File: src/rtl/wb_gpio_pkg.sv
// Shared definitions for wb_gpio_bridge: register offsets, ack FSM states and byte-lane merge.
package wb_gpio_pkg;

   // Base offset of each LO/HI register pair; address bit 2 selects the HI word.
   localparam logic [5:0] OffOut  = 6'h00;
   localparam logic [5:0] OffOeb  = 6'h08;
   localparam logic [5:0] OffIn   = 6'h10;
   localparam logic [5:0] OffMask = 6'h18;
   localparam logic [5:0] OffStat = 6'h20;

   typedef enum logic [0:0] {
      StIdle,
      StAck
   } state_e;

   function automatic logic [31:0] lane_merge(input logic [31:0] old_w,
                                              input logic [31:0] new_w,
                                              input logic [3:0]  sel);
      logic [31:0] res;
      for (int i = 0; i < 4; i++) begin
         res[8*i +: 8] = sel[i] ? new_w[8*i +: 8] : old_w[8*i +: 8];
      end
      return res;
   endfunction

endpackage

File: src/rtl/wb_gpio_bridge_if.sv
// Wishbone classic slave signal bundle used by wb_gpio_bridge.
interface wb_gpio_bridge_if;
   logic        wbs_cyc_i;
   logic        wbs_stb_i;
   logic        wbs_we_i;
   logic [31:0] wbs_adr_i;
   logic [31:0] wbs_dat_i;
   logic [3:0]  wbs_sel_i;
   logic        wbs_ack_o;
   logic [31:0] wbs_dat_o;

   modport slave (
      input  wbs_cyc_i, wbs_stb_i, wbs_we_i, wbs_adr_i, wbs_dat_i, wbs_sel_i,
      output wbs_ack_o, wbs_dat_o
   );

   modport master (
      output wbs_cyc_i, wbs_stb_i, wbs_we_i, wbs_adr_i, wbs_dat_i, wbs_sel_i,
      input  wbs_ack_o, wbs_dat_o
   );
endinterface

File: src/rtl/wb_gpio_sync.sv
// Per-pad input synchroniser followed by a prev flop; edge_o flags a synchronised rising edge.
module wb_gpio_sync #(
   parameter int unsigned Width      = 1,
   parameter int unsigned SyncStages = 2
) (
   input  logic             clk_i,
   input  logic             rst_ni,
   input  logic [Width-1:0] d_i,
   output logic [Width-1:0] sync_o,
   output logic [Width-1:0] edge_o
);
   logic [SyncStages-1:0][Width-1:0] stage_q;
   logic [Width-1:0]                 prev_q;

   always_ff @(posedge clk_i) begin
      if (!rst_ni) begin
         stage_q <= '0;
         prev_q  <= '0;
      end else begin
         stage_q <= {stage_q[SyncStages-2:0], d_i};
         prev_q  <= stage_q[SyncStages-1];
      end
   end

   assign sync_o = stage_q[SyncStages-1];
   assign edge_o = stage_q[SyncStages-1] & ~prev_q;

endmodule

File: src/rtl/wb_gpio_bridge.sv
// Wishbone-classic GPIO bridge for up to 64 pads; interrupt logic is built only when
// WB_GPIO_IRQ_EN is defined.
module wb_gpio_bridge
   import wb_gpio_pkg::*;
#(
   parameter int unsigned NUM_IO      = 38,
   parameter logic [31:0] BASE_ADDR   = 32'h3000_0000,
   parameter int unsigned SYNC_STAGES = 2
) (
   input  logic              wb_clk_i,
   input  logic              wb_rst_ni,
   wb_gpio_bridge_if.slave   wbs,
   input  logic [NUM_IO-1:0] io_in,
   output logic [NUM_IO-1:0] io_out,
   output logic [NUM_IO-1:0] io_oeb,
   output logic [2:0]        user_irq
);
   state_e            state_q, state_d;
   logic              hit, req, wr, hi;
   logic [5:0]        pair_off;
   logic [NUM_IO-1:0] out_q, out_d, oeb_q, oeb_d, in_sync, pad_edge;
   logic [31:0]       rd_word, dat_q;

   // Registers are NUM_IO wide; these views pad them to a 64-bit LO/HI pair.
   function automatic logic [NUM_IO-1:0] merge_half(input logic [NUM_IO-1:0] old_v,
                                                    input logic              hi_h,
                                                    input logic [31:0]       dat,
                                                    input logic [3:0]        sel);
      logic [63:0] ext;
      ext = 64'(old_v);
      if (hi_h) ext[63:32] = lane_merge(ext[63:32], dat, sel);
      else      ext[31:0]  = lane_merge(ext[31:0], dat, sel);
      return ext[NUM_IO-1:0];
   endfunction

   function automatic logic [31:0] pick_half(input logic [NUM_IO-1:0] v, input logic hi_h);
      logic [63:0] ext;
      ext = 64'(v);
      return hi_h ? ext[63:32] : ext[31:0];
   endfunction

   assign hit      = wbs.wbs_adr_i[31:6] == BASE_ADDR[31:6];
   assign pair_off = {wbs.wbs_adr_i[5:3], 3'b000};
   assign hi       = wbs.wbs_adr_i[2];
   assign req      = (state_q == StIdle) && wbs.wbs_cyc_i && wbs.wbs_stb_i && hit;
   assign wr       = req && wbs.wbs_we_i;

   wb_gpio_sync #(
      .Width      (NUM_IO),
      .SyncStages (SYNC_STAGES)
   ) u_sync (
      .clk_i  (wb_clk_i),
      .rst_ni (wb_rst_ni),
      .d_i    (io_in),
      .sync_o (in_sync),
      .edge_o (pad_edge)
   );

`ifdef WB_GPIO_IRQ_EN
   localparam logic [2:0] WarmCycles = 3'(SYNC_STAGES + 1);

   logic [NUM_IO-1:0] mask_q, mask_d, stat_q, stat_d, w1c;
   logic [2:0]        warm_q;
   logic              warm_done, irq_q;

   // Holds off edge capture until the synchroniser has flushed its reset state.
   assign warm_done = warm_q == WarmCycles;

   always_comb begin
      mask_d = mask_q;
      w1c    = '0;
      if (wr && pair_off == OffMask) begin
         mask_d = merge_half(mask_q, hi, wbs.wbs_dat_i, wbs.wbs_sel_i);
      end
      if (wr && pair_off == OffStat) begin
         w1c = merge_half('0, hi, wbs.wbs_dat_i, wbs.wbs_sel_i);
      end
      // A new edge beats a clear of the same bit.
      stat_d = (stat_q & ~w1c) | (pad_edge & {NUM_IO{warm_done}});
   end

   always_ff @(posedge wb_clk_i) begin
      if (!wb_rst_ni) begin
         mask_q <= '0;
         stat_q <= '0;
         warm_q <= '0;
         irq_q  <= 1'b0;
      end else begin
         mask_q <= mask_d;
         stat_q <= stat_d;
         irq_q  <= |(stat_q & mask_q);
         if (!warm_done) warm_q <= warm_q + 3'd1;
      end
   end

   assign user_irq = {2'b00, irq_q};
`else
   assign user_irq = 3'b000;
`endif

   always_comb begin
      rd_word = '0;
      case (pair_off)
         OffOut:  rd_word = pick_half(out_q, hi);
         OffOeb:  rd_word = pick_half(oeb_q, hi);
         OffIn:   rd_word = pick_half(in_sync, hi);
`ifdef WB_GPIO_IRQ_EN
         OffMask: rd_word = pick_half(mask_q, hi);
         OffStat: rd_word = pick_half(stat_q, hi);
`endif
         default: rd_word = '0;
      endcase
   end

   always_comb begin
      out_d = out_q;
      oeb_d = oeb_q;
      if (wr && pair_off == OffOut) out_d = merge_half(out_q, hi, wbs.wbs_dat_i, wbs.wbs_sel_i);
      if (wr && pair_off == OffOeb) oeb_d = merge_half(oeb_q, hi, wbs.wbs_dat_i, wbs.wbs_sel_i);
   end

   always_comb begin
      state_d = state_q;
      unique case (state_q)
         StIdle:  if (req) state_d = StAck;
         StAck:   state_d = StIdle;
         default: state_d = StIdle;
      endcase
   end

   always_ff @(posedge wb_clk_i) begin
      if (!wb_rst_ni) begin
         state_q <= StIdle;
         out_q   <= '0;
         oeb_q   <= '1;
         dat_q   <= '0;
      end else begin
         state_q <= state_d;
         out_q   <= out_d;
         oeb_q   <= oeb_d;
         dat_q   <= req ? rd_word : '0;
      end
   end

   assign wbs.wbs_ack_o = state_q == StAck;
   assign wbs.wbs_dat_o = dat_q;
   assign io_out        = out_q;
   assign io_oeb        = oeb_q;

endmodule

File: src/flat_wrapper.sv
// flat-port wrapper written by rule: the top's interface ports become plain ports
module wb_gpio_bridge_flat import wb_gpio_pkg::*;
#(
   parameter int unsigned NUM_IO      = 38,
   parameter logic [31:0] BASE_ADDR   = 32'h3000_0000,
   parameter int unsigned SYNC_STAGES = 2
)
  (wb_clk_i, wb_rst_ni, io_in, io_out, io_oeb, user_irq, wbs_wbs_cyc_i, wbs_wbs_stb_i, wbs_wbs_we_i, wbs_wbs_adr_i, wbs_wbs_dat_i, wbs_wbs_sel_i, wbs_wbs_ack_o, wbs_wbs_dat_o);
  wb_gpio_bridge_if wbs_i ();
  input  logic wb_clk_i;
  input  logic wb_rst_ni;
  input  logic [NUM_IO-1:0] io_in;
  output logic [NUM_IO-1:0] io_out;
  output logic [NUM_IO-1:0] io_oeb;
  output logic [2:0] user_irq;
  input wire logic [$bits(wbs_i.wbs_cyc_i)-1:0] wbs_wbs_cyc_i;
  input wire logic [$bits(wbs_i.wbs_stb_i)-1:0] wbs_wbs_stb_i;
  input wire logic [$bits(wbs_i.wbs_we_i)-1:0] wbs_wbs_we_i;
  input wire logic [$bits(wbs_i.wbs_adr_i)-1:0] wbs_wbs_adr_i;
  input wire logic [$bits(wbs_i.wbs_dat_i)-1:0] wbs_wbs_dat_i;
  input wire logic [$bits(wbs_i.wbs_sel_i)-1:0] wbs_wbs_sel_i;
  output wire logic [$bits(wbs_i.wbs_ack_o)-1:0] wbs_wbs_ack_o;
  output wire logic [$bits(wbs_i.wbs_dat_o)-1:0] wbs_wbs_dat_o;
  assign wbs_i.wbs_cyc_i = wbs_wbs_cyc_i;
  assign wbs_i.wbs_stb_i = wbs_wbs_stb_i;
  assign wbs_i.wbs_we_i = wbs_wbs_we_i;
  assign wbs_i.wbs_adr_i = wbs_wbs_adr_i;
  assign wbs_i.wbs_dat_i = wbs_wbs_dat_i;
  assign wbs_i.wbs_sel_i = wbs_wbs_sel_i;
  assign wbs_wbs_ack_o = wbs_i.wbs_ack_o;
  assign wbs_wbs_dat_o = wbs_i.wbs_dat_o;
  wb_gpio_bridge #(.NUM_IO(NUM_IO), .BASE_ADDR(BASE_ADDR), .SYNC_STAGES(SYNC_STAGES)) u_core (.wb_clk_i(wb_clk_i), .wb_rst_ni(wb_rst_ni), .wbs(wbs_i), .io_in(io_in), .io_out(io_out), .io_oeb(io_oeb), .user_irq(user_irq));
endmodule
File: config.mk
export PLATFORM = asap7
export DESIGN_NAME = wb_gpio_bridge_flat
export DESIGN_NICKNAME = d
export VERILOG_FILES = /design/src/rtl/wb_gpio_pkg.sv /design/src/rtl/wb_gpio_bridge_if.sv /design/src/rtl/wb_gpio_sync.sv /design/src/rtl/wb_gpio_bridge.sv /design/src/flat_wrapper.sv
export SDC_FILE = /design/constraint.sdc
export NUM_CORES = 1
export LEC_CHECK = 0
export BUFFER_PORTS_ARGS = -buffer_cell BUFx2_ASAP7_75t_R
export CORE_UTILIZATION = 49
export CORNER = TC
export CTS_CLUSTER_SIZE = 10
export DETAILED_ROUTE_END_ITERATION = 8
export PLACE_DENSITY = 0.82
export SETUP_SLACK_MARGIN = 30.0
export SYNTH_ARGS = -nofsm -noshare
export SYNTH_HDL_FRONTEND = slang
export SYNTH_SLANG_ARGS = --single-unit
File: constraint.sdc
# times in ps, capacitances in fF
create_clock -name wb_clk_i -period 280 [get_ports wb_clk_i]
set_input_delay 56 -clock wb_clk_i [delete_from_list [all_inputs] [get_ports wb_clk_i]]
set_output_delay 56 -clock wb_clk_i [all_outputs]
set_load 3 [all_outputs]
* Yosys cells after proc, flatten, opt, wreduce, memory -nomap -nowiden
Cells that the tools add are included.
** Storage, ports and cells
- Bits in registers :: 185
- Output and inout bits :: 112
- Logic and storage cells :: 43
** Cells by class
- Equal/unequal tests :: 3
- Mux-type cells :: 6
- Bitwise gates (word level) :: 2
- Reductions and logical operators :: 18
** Operators with widths (number)
- $mux 32 :: 3
- $pmux 32 s3 :: 1
- $reduce_and 3->1 :: 10
- $eq 26x24->1 const B :: 1
- $logic_and 1x1->1 :: 6
- $logic_not 6->1 :: 1
- $eq 3x1->1 const B :: 1
- $eq 3x2->1 const B :: 1
- $not 1->1 :: 2
- $pmux 1 s2 :: 1
- $reduce_and 2->1 :: 1
- $mux 1 :: 1

* Depth between registers and ports, before layout
Gate-level depths: netlist of the first run.
- Word-level depth :: 7
- Gate-level depth with buffers :: 7
- Gate-level depth less buffers :: 5

* By module
Synthesis of the first run repeated with hierarchy kept, for this count alone.
** Unflattened totals
- Cell total of the unflattened synthesis :: 1150
- Area, all modules :: 146.806 sq um
** By module, submodules not included
- wb_gpio_bridge :: instances 1, cells each 758, area each 88.471 sq um, sequential area each 31.784 sq um
- wb_gpio_sync :: instances 1, cells each 392, area each 58.335 sq um, sequential area each 33.242 sq um

* Worst setup path after synthesis of the first run
No wires, ideal clock.
- Path type :: input-to-reg
- Start :: input wbs_wbs_adr_i[17]
- End :: register u_core.out_q[0] (netlist: u_core.io_out[0])
- Data arrival time :: 272.9 ps
- Data required time :: 258.5 ps
- Path slack :: -14.4 ps
- Stages :: 7
- Cells stage by stage :: OR4x1 -> OR3x1 -> OR3x2 -> BUFx6f -> BUFx2 -> OR4x1 -> OAI21x1
** On the way
- Word-level cells in the longest chain between the ends :: 5
** Ends and longest elaborated chain
- start: declaration :: line flat_wrapper.sv:19 : input wire logic [$bits(wbs_i.wbs_adr_i)-1:0] wbs_wbs_adr_i;
- $eq 26x24->1 :: line wb_gpio_bridge.sv:42 : assign hit = wbs.wbs_adr_i[31:6] == BASE_ADDR[31:6];
- $logic_and 1x1->1 :: line wb_gpio_bridge.sv:45 : assign req = (state_q == StIdle) && wbs.wbs_cyc_i && wbs.wbs_stb_i && hit;
- $logic_and 1x1->1 :: line wb_gpio_bridge.sv:46 : assign wr = req && wbs.wbs_we_i;
- $logic_and 1x1->1 :: line wb_gpio_bridge.sv:118 : if (wr && pair_off == OffOut) out_d = merge_half(out_q, hi, wbs.wbs_dat_i, wbs.wbs_sel_i);
- $reduce_and 3->1 (no source line)
- end signal: assignment :: line wb_gpio_bridge.sv:139 : out_q <= out_d;
- end: declaration :: line wb_gpio_bridge.sv:21 : logic [NUM_IO-1:0] out_q, out_d, oeb_q, oeb_d, in_sync, pad_edge;
Every way passes these cells.
A chain may end at the register's enable or synchronous reset.

* Worst setup path after layout of the first run
- Start :: register u_core.state_q (netlist: u_core.wbs.wbs_ack_o)
- End :: register u_core.oeb_q[1] (netlist: u_core.io_oeb[1])
** On the way
- Word-level cells in the longest chain between the ends :: 7
** Ends and longest elaborated chain
- start: declaration :: line wb_gpio_bridge.sv:18 : state_e state_q, state_d;
- start signal: assignment :: line wb_gpio_bridge.sv:133 : state_q <= StIdle;
- start signal: assignment :: line wb_gpio_bridge.sv:138 : state_q <= state_d;
- $not 1->1 :: line wb_gpio_bridge.sv:45
- $logic_and 1x1->1 (3 in series) :: line wb_gpio_bridge.sv:45
- $logic_and 1x1->1 :: line wb_gpio_bridge.sv:46
- $logic_and 1x1->1 :: line wb_gpio_bridge.sv:119 : if (wr && pair_off == OffOeb) oeb_d = merge_half(oeb_q, hi, wbs.wbs_dat_i, wbs.wbs_sel_i);
- $reduce_and 3->1 (no source line)
- end signal: assignment :: line wb_gpio_bridge.sv:135 : oeb_q <= '1;
- end signal: assignment :: line wb_gpio_bridge.sv:140 : oeb_q <= oeb_d;
- end: declaration :: line wb_gpio_bridge.sv:21
Every way passes these cells.

==> run_results.csv, run 1 <==
group,metric,value,unit
status,run_status,"finished clean",
clock_tree,clock_latency,86,ps
clock_tree,cts-buffers-inserted,17,
synth,synthSimpleGateAreaFrac,0.2843,
grt,grt_max_degree,50,
synth,ys_seq_elements,185,
sta,rsz0062_at_grt,"yes",
sta,fin_skew,6.269,ps
final_layout,seqCellArea,53.95,µm²
pwr,power_frac_comb,0.081,
grt,grt_util_all_layers,0.1077,
sta,period_needed,261.9,ps
grt,grt_overflow,0,
min_path,min_path_cells,3,
sta,post-route-period-util,0.9352,
drt,wl_per_cell,2.071,µm
synth,syn_area,118.4,µm²
setup_path,crit_type,"reg -> reg",
synth,synthAdderAreaFrac,0,
final_layout,nNetsFinal,1331,
synth,synth_comb_area_leader,"simple AND/OR/NAND/NOR gates",
job,max-cap-violations,0,
floorplan,fp.dieW,17.55,µm
sta,hold_viol_final,0,
clock_tree,root_buffer,"BUFx4",
sta,relSlewSlack,0.5426,
drt,vias,9061,
placement,place_ws,-34.27,ps
final_layout,fillers,1182,
floorplan,dieArea,307.9,µm²
drt,drt_wl_total,2790,µm
sta,maxSlewViolCount,0,
pwr,power.density,10710,nW/µm²
floorplan,io_pins,223,
clock_tree,cts_tree,"done",
clock_tree,cts_buffer_depth,2,
synth,yosysUniqueCellTypes,24,
pwr,p_switching,0.0004113,W
drt,drtIter0Drc,224,
setup_path,cp.arrival,333,ps
synth,yosysSeqAreaShare,0.4555,
setup_path,critPathRequiredTime,351,ps
placement,dp_hpwl,2004,µm
sta,fmax,3.819,GHz
setup_path,critPathCaptureType,"register",
synth,synth_warnings,1,
sta,tightest_slew,146.4,ps
synth,yosys_most_used_dff,"DFFHQNx1",
floorplan,core,238.5,µm²
pwr,power.internal,0.001212,W
drt,drc,0,
setup_path,startpoint_type,"register",
synth,avgSynthCellArea,0.1273,µm²
sta,finalWorstSetupSlack,18.13,ps
synth,synth_compound_area_frac,0.1549,
pwr,p_sw_frac,0.2534,
floorplan,num_rows,57,
clock_tree,path_clk_slew,20,ps
grt,grt_pass1_wl,4190,µm
final_layout,areaGrowthSynthToFinish,27.93,%
final_layout,drive_above_1_share,0.4566,
synth,syn_inst,930,
drt,drt_pass1_iterations,4,
pwr,power.leakage,154.8,nW
final_layout,n_antenna_cell,0,
drt,vias_per_cell,6.727,
setup_path,reg2regPathDepth,7,
placement,place.gp.congestion,0.5721,
floorplan,initial_utilization,0.4965,
synth,synthArstFlopShare,0,
pwr,pwr-share-clk,0.428,
pwr,pwr-share-seq,0.491,
grt,grt_pass1_vias,8516,
clock_tree,cts_sinks,185,
floorplan,die_h,17.55,µm
final_layout,multiInputGateArea,52.74,µm²
clock_tree,htreeDepth,4,
synth,synth_xor_area_frac,0,
setup_path,cp_max_fo,8,
drt,ant_nets,0,
sta,setup_violations,0,
placement,io_buffer_count,217,
final_layout,final_core_util,0.6352,
sta,timing.hold.ws,4.043,ps
pwr,power,0.001623,W
min_path,hp-class,"in -> reg",
pwr,vdd_drop_max,0.004052,V
-- metrics by stage --
| stage | setup TNS (ps) | cell area (µm²) | cells |
|---|---|---|---|
| final | 0 | 151.5 | 1347 |
| after floorplan | -266.5 | 119.2 | 932 |
| after global placement | -2431 | 137.9 | 1237 |
| after global routing | 0 | 151.5 | 1347 |
| after CTS | 0 | 148.1 | 1312 |
| after detailed placement | -2465 | 137.9 | 1237 |
-- synthesized netlist by cell type, types with 6 or more instances --
| cell | count | share of area |
|---|---|---|
| BUFx2 | 71 | 0.044 |
| AND3x1 | 9 | 0.0066 |
| OR5x1 | 26 | 0.026 |
| AO21x1 | 38 | 0.028 |
| NOR2x1 | 39 | 0.029 |
| AND5x1 | 39 | 0.038 |
| AND4x1 | 7 | 0.0060 |
| OAI22x1 | 38 | 0.047 |
| OA21x2 | 6 | 0.0052 |
| OR4x1 | 24 | 0.021 |
| OAI21x1 | 38 | 0.037 |
| DFFHQNx1 | 185 | 0.46 |
| AOI21x1 | 38 | 0.037 |
| AND2x2 | 156 | 0.12 |
| INVx1 | 153 | 0.057 |
| NAND2x1 | 52 | 0.038 |
-- path summary, 6_finish.rpt --
kind / startpoint / to / slack, ps
worst max-delay path: u_core.wbs.wbs_ack_o / u_core.io_oeb[1] / 18
worst min-delay path: io_in[28] / u_core.u_sync.stage_q[28] / 4
worst max register to register: u_core.wbs.wbs_ack_o / u_core.io_oeb[1] / 18
worst min register to register: u_core.u_sync.stage_q[8] / u_core.u_sync.sync_o[8] / 44
-- logic make-up (layout without fill, tap and decap cells) --
kind of cell | after synthesis | in the layout
AO/OA/AOI/OAI | 158 | 158
buffers and inverters | 229 | 528
other | 1 | 3
flip-flops | 185 | 185
AND/OR/NAND/NOR | 357 | 359
-- power by group through the flow --
stage | registers (W) | clock network, W | logic, W
after detailed placement | 0.000826 | 0 | 0.000117
after global routing | 0.000797 | 0.000721 | 0.000137
after CTS | 0.000799 | 0.000698 | 0.000127
after floorplan | 0.000826 | 0 | 0.0000797
final | 0.000798 | 0.000694 | 0.000132
after global placement | 0.000826 | 0 | 0.000116
-- critical path, cell delays in order, from the launching register on --
cell,delay [ps]
DFFHQNx1,51
INVx1,12
OR3x1,33
BUFx3,22
OR3x1,39
OR4x1,45
BUFx6f,24
AOI21x1,14
-- metal layers --
metal | vias to the layer above | GRT usage | wire, µm
M5 | 0 | 0.03359 | 120
M1 | 3618 | - | -
M2 | 4694 | 0.2385 | 974
M4 | 136 | 0.02989 | 312
M7 | - | 0 | 0
M6 | 0 | 0 | 0
M3 | 613 | 0.2226 | 1382
-- flip-flops by register name, indices dropped and copies added, names as in the netlist --
signal / count
u_core.io_oeb: 38
u_core.io_out: 38
u_core.u_sync.stage_q: 38
u_core.u_sync.sync_o: 38
u_core.wbs.wbs_dat_o: 32
u_core.wbs.wbs_ack_o: 1
-- area by class of cell --
type | instances | area share
Clock inverter | 12 | 0.01511
Timing Repair Buffer | 343 | 0.1831
Inverter | 153 | 0.04609
Multi-Input combinational cell | 517 | 0.3481
Tap cell | 114 | 0.02194
Clock buffer | 20 | 0.02877
Tie cell | 3 | 0.0008661
Sequential cell | 185 | 0.3560
-- repair_timing --
item                                   in CTS  in global routing
endpoints found under the hold margin      38                 19
setup endpoints to repair                  79                146
hold buffers                               38                 19
resized for setup                           6                 33
pin swaps                                  14                 21
setup buffers                               3                 14
gates cloned                                2                  2
-- cells in the final DEF (no fill, tap or decap) --
cell	n
AND2x2	156
AND3x1	8
AND3x4	2
AND4x1	7
AND5x1	38
AND5x2	1
AO21x1	38
AOI21x1	38
BUFx10	16
BUFx2	264
BUFx24	2
BUFx3	51
BUFx4	2
BUFx4f	1
BUFx6f	27
CKINVDCx6p67	3
CKINVDCx9p33	1
DFFHQNx1	185
INVx1	134
INVx2	18
INVx3	4
INVx5	2
INVx6	1
INVx8	2
NAND2x1	52
NOR2x1	39
NOR3x2	1
OA21x2	6
OAI21x1	38
OAI22x1	38
OR2x2	1
OR3x1	3
OR3x2	1
OR4x1	23
OR4x2	1
OR5x1	26
TIELOx1	3
Note: power is estimated with default switching activity, not from simulation.
==> inputs of run 2 (changes only) <==
- PLACE_DENSITY: 0.82 -> 0.84
==> run_results.csv, run 2 (same netlist as run 1, synthesis figures left out) <==
group,metric,value,unit
grt,grt_pass1_wl,4129,µm
drt,ant_nets,0,
drt,drtIter0Drc,285,
grt,grt_use_m4,0.03952,
setup_path,cp.arrival,333,ps
clock_tree,htreeDepth,4,
floorplan,io_pins,223,
clock_tree,path_clk_slew,19,ps
grt,grt_pass1_vias,8540,
clock_tree,root_buffer,"BUFx4",
pwr,p_sw_frac,0.2524,
pwr,pwr-share-seq,0.495,
final_layout,drive_above_1_share,0.4424,
min_path,hp-class,"in -> reg",
setup_path,crit_path_end,"u_core.io_out[10]",
floorplan,initial_utilization,0.4965,
placement,place.gp.congestion,0.5696,
floorplan,dieArea,307.9,µm²
sta,post-route-period-util,0.9393,
clock_tree,clock_latency,87,ps
final_layout,areaGrowthSynthToFinish,26.67,%
final_layout,design_area,150.0,µm²
pwr,pwr-share-clk,0.425,
clock_tree,cts_buffer_depth,2,
grt,grt_util_all_layers,0.1059,
grt,grt_overflow,0,
setup_path,slowest_stage,"OR5x1",
sta,finalWorstSetupSlack,17.00,ps
final_layout,final_cell_mix,"BUFx2, DFFHQNx1, AND2x2, INVx1, NAND2x1",
setup_path,cpPeakStageDelay,55,ps
floorplan,die_h,17.55,µm
drt,vias_per_cell,6.714,
drt,drt_pass1_iterations,3,
placement,dp_hpwl,1993,µm
grt,grt_busiest_layer,"M2",
sta,fmax,3.802,GHz
placement,io_buffer_count,217,
floorplan,num_rows,57,
setup_path,cp_max_fo,16,
setup_path,critPathCaptureType,"register",
pwr,power.internal,0.001204,W
sta,setup_violations,0,
sta,relSlewSlack,0.5201,
clock_tree,cts-buffers-inserted,17,
setup_path,crit_start,"u_core.wbs.wbs_ack_o",
setup_path,crit_type,"reg -> reg",
job,max-cap-violations,0,
setup_path,reg2regPathDepth,6,
drt,drt_wl_total,2782,µm
placement,place_ws,-30.98,ps
floorplan,fp.dieW,17.55,µm
floorplan,core,238.5,µm²
pwr,p_switching,0.0004066,W
clock_tree,cts_tree,"done",
pwr,power.density,10740,nW/µm²
setup_path,r2r_slack,17,ps
setup_path,path_cells,"INVx1 > OR3x1 > OR3x2 > BUFx6f > OR5x1 > OAI21x1",
setup_path,startpoint_type,"register",
grt,use_m3,0.2141,
sta,rsz0062_at_grt,"yes",
placement,place_area,137.1,µm²
sta,maxSlewViolCount,0,
clock_tree,cts_sinks,185,
grt,grt_max_degree,94,
sta,tightest_slew,153.6,ps
status,run_status,"finished clean",
drt,wl_per_cell,2.092,µm
setup_path,critPathRequiredTime,350,ps
pwr,power_frac_comb,0.080,
final_layout,nNetsFinal,1314,
pwr,vdd_drop_max,0.004612,V
sta,fin_skew,6.371,ps
drt,vias,8929,
final_layout,mostFrequentLayoutCell,"BUFx2",
sta,hold_viol_final,0,
setup_path,rr_startpoint,"u_core.wbs.wbs_ack_o",
final_layout,n_antenna_cell,0,
setup_path,r2r-end,"u_core.io_out[10]",
grt,grt_use_m2,0.2261,
drt,drc,0,
sta,period_needed,263.0,ps
pwr,power.leakage,150.9,nW
## run 2: changes by cell type in the layout (fill, tap and decap cells not counted), moves of 3 or more
cell    previous run  this run
INVx1            134       142
BUFx6f            27        16
BUFx4              2         5
BUFx3             51        44
INVx3              4         1
BUFx2            264       259
INVx2             18        10
## run 2: area by class of cell
| type | instances | area (µm²) |
|---|---|---|
| sequential | 185 | 53.95 |
| clock buffer | 21 | 4.330 |
| fill | 1182 | 88.50 |
| tap | 114 | 3.324 |
| timing repair buffer | 327 | 26.23 |
| inverter | 153 | 6.867 |
| tie | 3 | 0.1312 |
| multi-input combinational | 516 | 52.53 |
| clock inverter | 11 | 2.654 |
## run 2: stage by stage
stage | cells | total power (W) | util | TNS (ps) | hold slack [ps]
2_1_floorplan | 932 | 0.0009053 | - | -266.5 | 48.86
3_3_place_gp | 1231 | 0.0009416 | 0.5746 | -2269 | 48.80
3_5_place_dp | 1231 | 0.0009428 | 0.5746 | -2343 | 49.11
4_1_cts | 1301 | 0.001611 | 0.6160 | 0 | 2.159
5_1_grt | 1330 | 0.001643 | 0.6290 | 0 | -0.4782
6_report | 1330 | 0.001611 | 0.6290 | 0 | 3.511
## run 2: metal layers
layer	vias to the layer above	wire [µm]	share of wire
M1	3581	-	-
M2	4566	943	0.34
M3	635	1353	0.49
M4	145	339	0.12
M5	2	146	0.052
M6	0	0	0
M7	-	0	0
## run 2: power by group through the flow
stage	Sequential (W)	Clock [W]	Combinational, W
after floorplan	0.000826	0	0.0000797
after global placement	0.000826	0	0.000115
after detailed placement	0.000826	0	0.000117
after CTS	0.000798	0.000687	0.000126
after global routing	0.000797	0.000711	0.000136
final	0.000797	0.000684	0.000129
## run 2: worst min path at each step
stage	startpoint	endpoint	slack, ps	cells past startpoint
floorplan	u_core.u_sync.stage_q[0]	u_core.u_sync.sync_o[0]	49	1
global placement	u_core.u_sync.stage_q[2]	u_core.u_sync.sync_o[2]	49	1
detailed placement	u_core.u_sync.stage_q[2]	u_core.u_sync.sync_o[2]	49	1
CTS	io_in[36]	u_core.u_sync.stage_q[36]	2	3
global route	io_in[5]	u_core.u_sync.stage_q[5]	-0.5	3
finish	io_in[3]	u_core.u_sync.stage_q[3]	4	3
## run 2: worst max-delay path, delay by kind of cell, from the launching register on
kind / cells / cell delay [ps]
simple gates: 3 / 139
compound gates: 1 / 11
buf+inv: 2 / 40
flops: 1 / 51
## run 2: what timing repair did
action | 4_1_cts | 5_1_grt
hold endpoints to repair | 38 | 13
hold buffers | 38 | 13
pin swaps | 0 | 19
endpoints found under the setup margin | 24 | 128
gates resized for setup | 1 | 29
gates cloned | 0 | 6
setup buffers | 0 | 10
==> inputs of run 3 (changes only) <==
- GPL_TIMING_DRIVEN: unset -> 0
- SLEW_MARGIN: unset -> 20
==> run_results.csv, run 3 (same netlist as run 1, synthesis figures left out) <==
group,metric,value,unit
clock_tree,root_buffer,"BUFx4",
setup_path,cpPeakStageDelay,51,ps
floorplan,num_rows,57,
setup_path,timing.critical_path.mode_cell,"BUFx6f",
pwr,p_switching,0.0003848,W
sta,hold_viol_final,0,
final_layout,fin_cells,1345,
sta,post-route-period-util,0.9620,
pwr,power,0.001575,W
pwr,vdd_drop_max,0.007394,V
pwr,p_sw_frac,0.2443,
floorplan,io_pins,223,
pwr,power.leakage,147.0,nW
drt,drt_pass1_iterations,4,
sta,period_needed,269.3,ps
grt,grt_max_degree,17,
drt,vias_per_cell,6.875,
floorplan,core,238.5,µm²
clock_tree,clock_latency,85,ps
pwr,pwr-share-seq,0.507,
status,run_status,"finished clean",
final_layout,drive_above_1_share,0.4435,
pwr,pwr-share-clk,0.409,
setup_path,crit_type,"reg -> reg",
sta,tightest_slew,73.78,ps
placement,io_buffer_count,215,
drt,drc,0,
drt,vias,9247,
clock_tree,htreeDepth,4,
clock_tree,cts_sinks,185,
pwr,power_frac_comb,0.084,
clock_tree,path_clk_slew,19,ps
clock_tree,cts_buffer_depth,2,
pwr,power.internal,0.001190,W
drt,wl_per_cell,2.197,µm
floorplan,initial_utilization,0.4965,
pwr,power.density,10620,nW/µm²
final_layout,final_cell_mix,"BUFx2, DFFHQNx1, AND2x2, INVx1, NAND2x1",
sta,relSlewSlack,0.7694,
sta,rsz0062_at_grt,"yes",
floorplan,dieArea,307.9,µm²
grt,grt_overflow,0,
setup_path,startpoint_type,"register",
placement,place.gp.congestion,0.6021,
drt,drtIter0Drc,182,
setup_path,cp.arrival,339,ps
sta,fmax,3.713,GHz
setup_path,path_cells,"INVx1 > OR3x1 > OR3x2 > BUFx6f > OR4x1 > BUFx6f > AOI21x1",
setup_path,cp_max_fo,8,
setup_path,slowest_stage,"DFFHQNx1",
clock_tree,cts-buffers-inserted,17,
sta,setup_violations,0,
floorplan,die_h,17.55,µm
grt,grt_pass1_vias,8657,
setup_path,critPathRequiredTime,350,ps
setup_path,critPathCaptureType,"register",
job,max-cap-violations,0,
placement,place_ws,-44.29,ps
min_path,hp-class,"in -> reg",
final_layout,n_antenna_cell,0,
grt,grt_util_all_layers,0.1160,
sta,fin_skew,5.471,ps
placement,dp_hpwl,2261,µm
sta,finalWorstSetupSlack,10.65,ps
drt,drt_wl_total,2955,µm
final_layout,nNetsFinal,1329,
grt,grt_pass1_wl,4406,µm
sta,maxSlewViolCount,0,
final_layout,design_area,148.3,µm²
drt,ant_nets,0,
final_layout,mostFrequentLayoutCell,"BUFx2",
setup_path,critical_path_buf_inv_count,3,
floorplan,fp.dieW,17.55,µm
placement,dp_cells,1261,
clock_tree,cts_tree,"done",
final_layout,areaGrowthSynthToFinish,25.19,%
placement,place_area,138.2,µm²
setup_path,cp_top_family,"simple AND/OR/NAND/NOR gates",
run 3: cell count changes in the layout (fill, tap and decap cells not counted), moves of 2 or more:
cell / previous run / this run
BUFx12f: 2 / 0
BUFx3: 44 / 26
BUFx4: 5 / 2
CKINVDCx6p67: 3 / 1
INVx1: 142 / 148
BUFx6f: 16 / 8
INVx2: 10 / 5
BUFx2: 259 / 309
run 3: cell type report:
| cell class | instances | area [µm²] |
|---|---|---|
| tap | 114 | 3.324 |
| clock buffer | 23 | 4.345 |
| multi-input combinational | 515 | 52.30 |
| sequential | 185 | 53.95 |
| tie | 3 | 0.1312 |
| fill | 1185 | 90.25 |
| inverter | 153 | 6.765 |
| timing repair buffer | 267 | 19.67 |
| clock inverter | 9 | 1.371 |
| buffer | 76 | 6.415 |
run 3: layer usage:
metal  wire, µm  share of wire  GRT usage  vias up
M3         1410           0.48     0.2340      721
M4          410           0.14    0.04375      149
M6            0              0          0        0
M5          171          0.058    0.04448        0
M1            -              -          -     3610
M7            0              0          0        -
M2          962           0.33     0.2459     4767
run 3: worst paths after layout:
check                           start                   endpoint  depth (start not counted)  slack [ps]
max reg2reg      u_core.wbs.wbs_ack_o           u_core.io_oeb[1]                          7          11
max              u_core.wbs.wbs_ack_o           u_core.io_oeb[1]                          7          11
min reg2reg  u_core.u_sync.stage_q[5]    u_core.u_sync.sync_o[5]                          1          45
min                         io_in[34]  u_core.u_sync.stage_q[34]                          3           4
run 3: through the flow:
step / hold WS, ps / utilization / setup TNS [ps]
finish: 4.110 / 0.6216 / 0
CTS: 2.892 / 0.6162 / 0
global placement: 48.91 / 0.5796 / -2441
global route: 0.2655 / 0.6216 / 0
floorplan: 48.86 / - / -266.5
detailed placement: 49.15 / 0.5796 / -2528
run 3: worst register-to-register path, stage by stage (launching register included):
cell,delay [ps]
DFFHQNx1,51
INVx1,12
OR3x1,34
OR3x2,48
BUFx6f,28
OR4x1,39
BUFx6f,24
AOI21x1,18
run 3: what timing repair did:
item                                    CTS  global route
gates cloned                              1             0
endpoints found under the setup margin   42            92
setup buffers                             1            10
hold buffers                             38             2
hold endpoints to repair                 38             2
pin swaps                                 8             8
gates resized for setup                   3            14
run 3: power by group through the flow:
stage | sequential, W | combinational [W] | clock, W
after global routing | 0.000798 | 0.000138 | 0.000666
final | 0.000799 | 0.000132 | 0.000644
after floorplan | 0.000826 | 0.0000797 | 0
after CTS | 0.000800 | 0.000131 | 0.000643
after detailed placement | 0.000826 | 0.000121 | 0
after global placement | 0.000826 | 0.000120 | 0
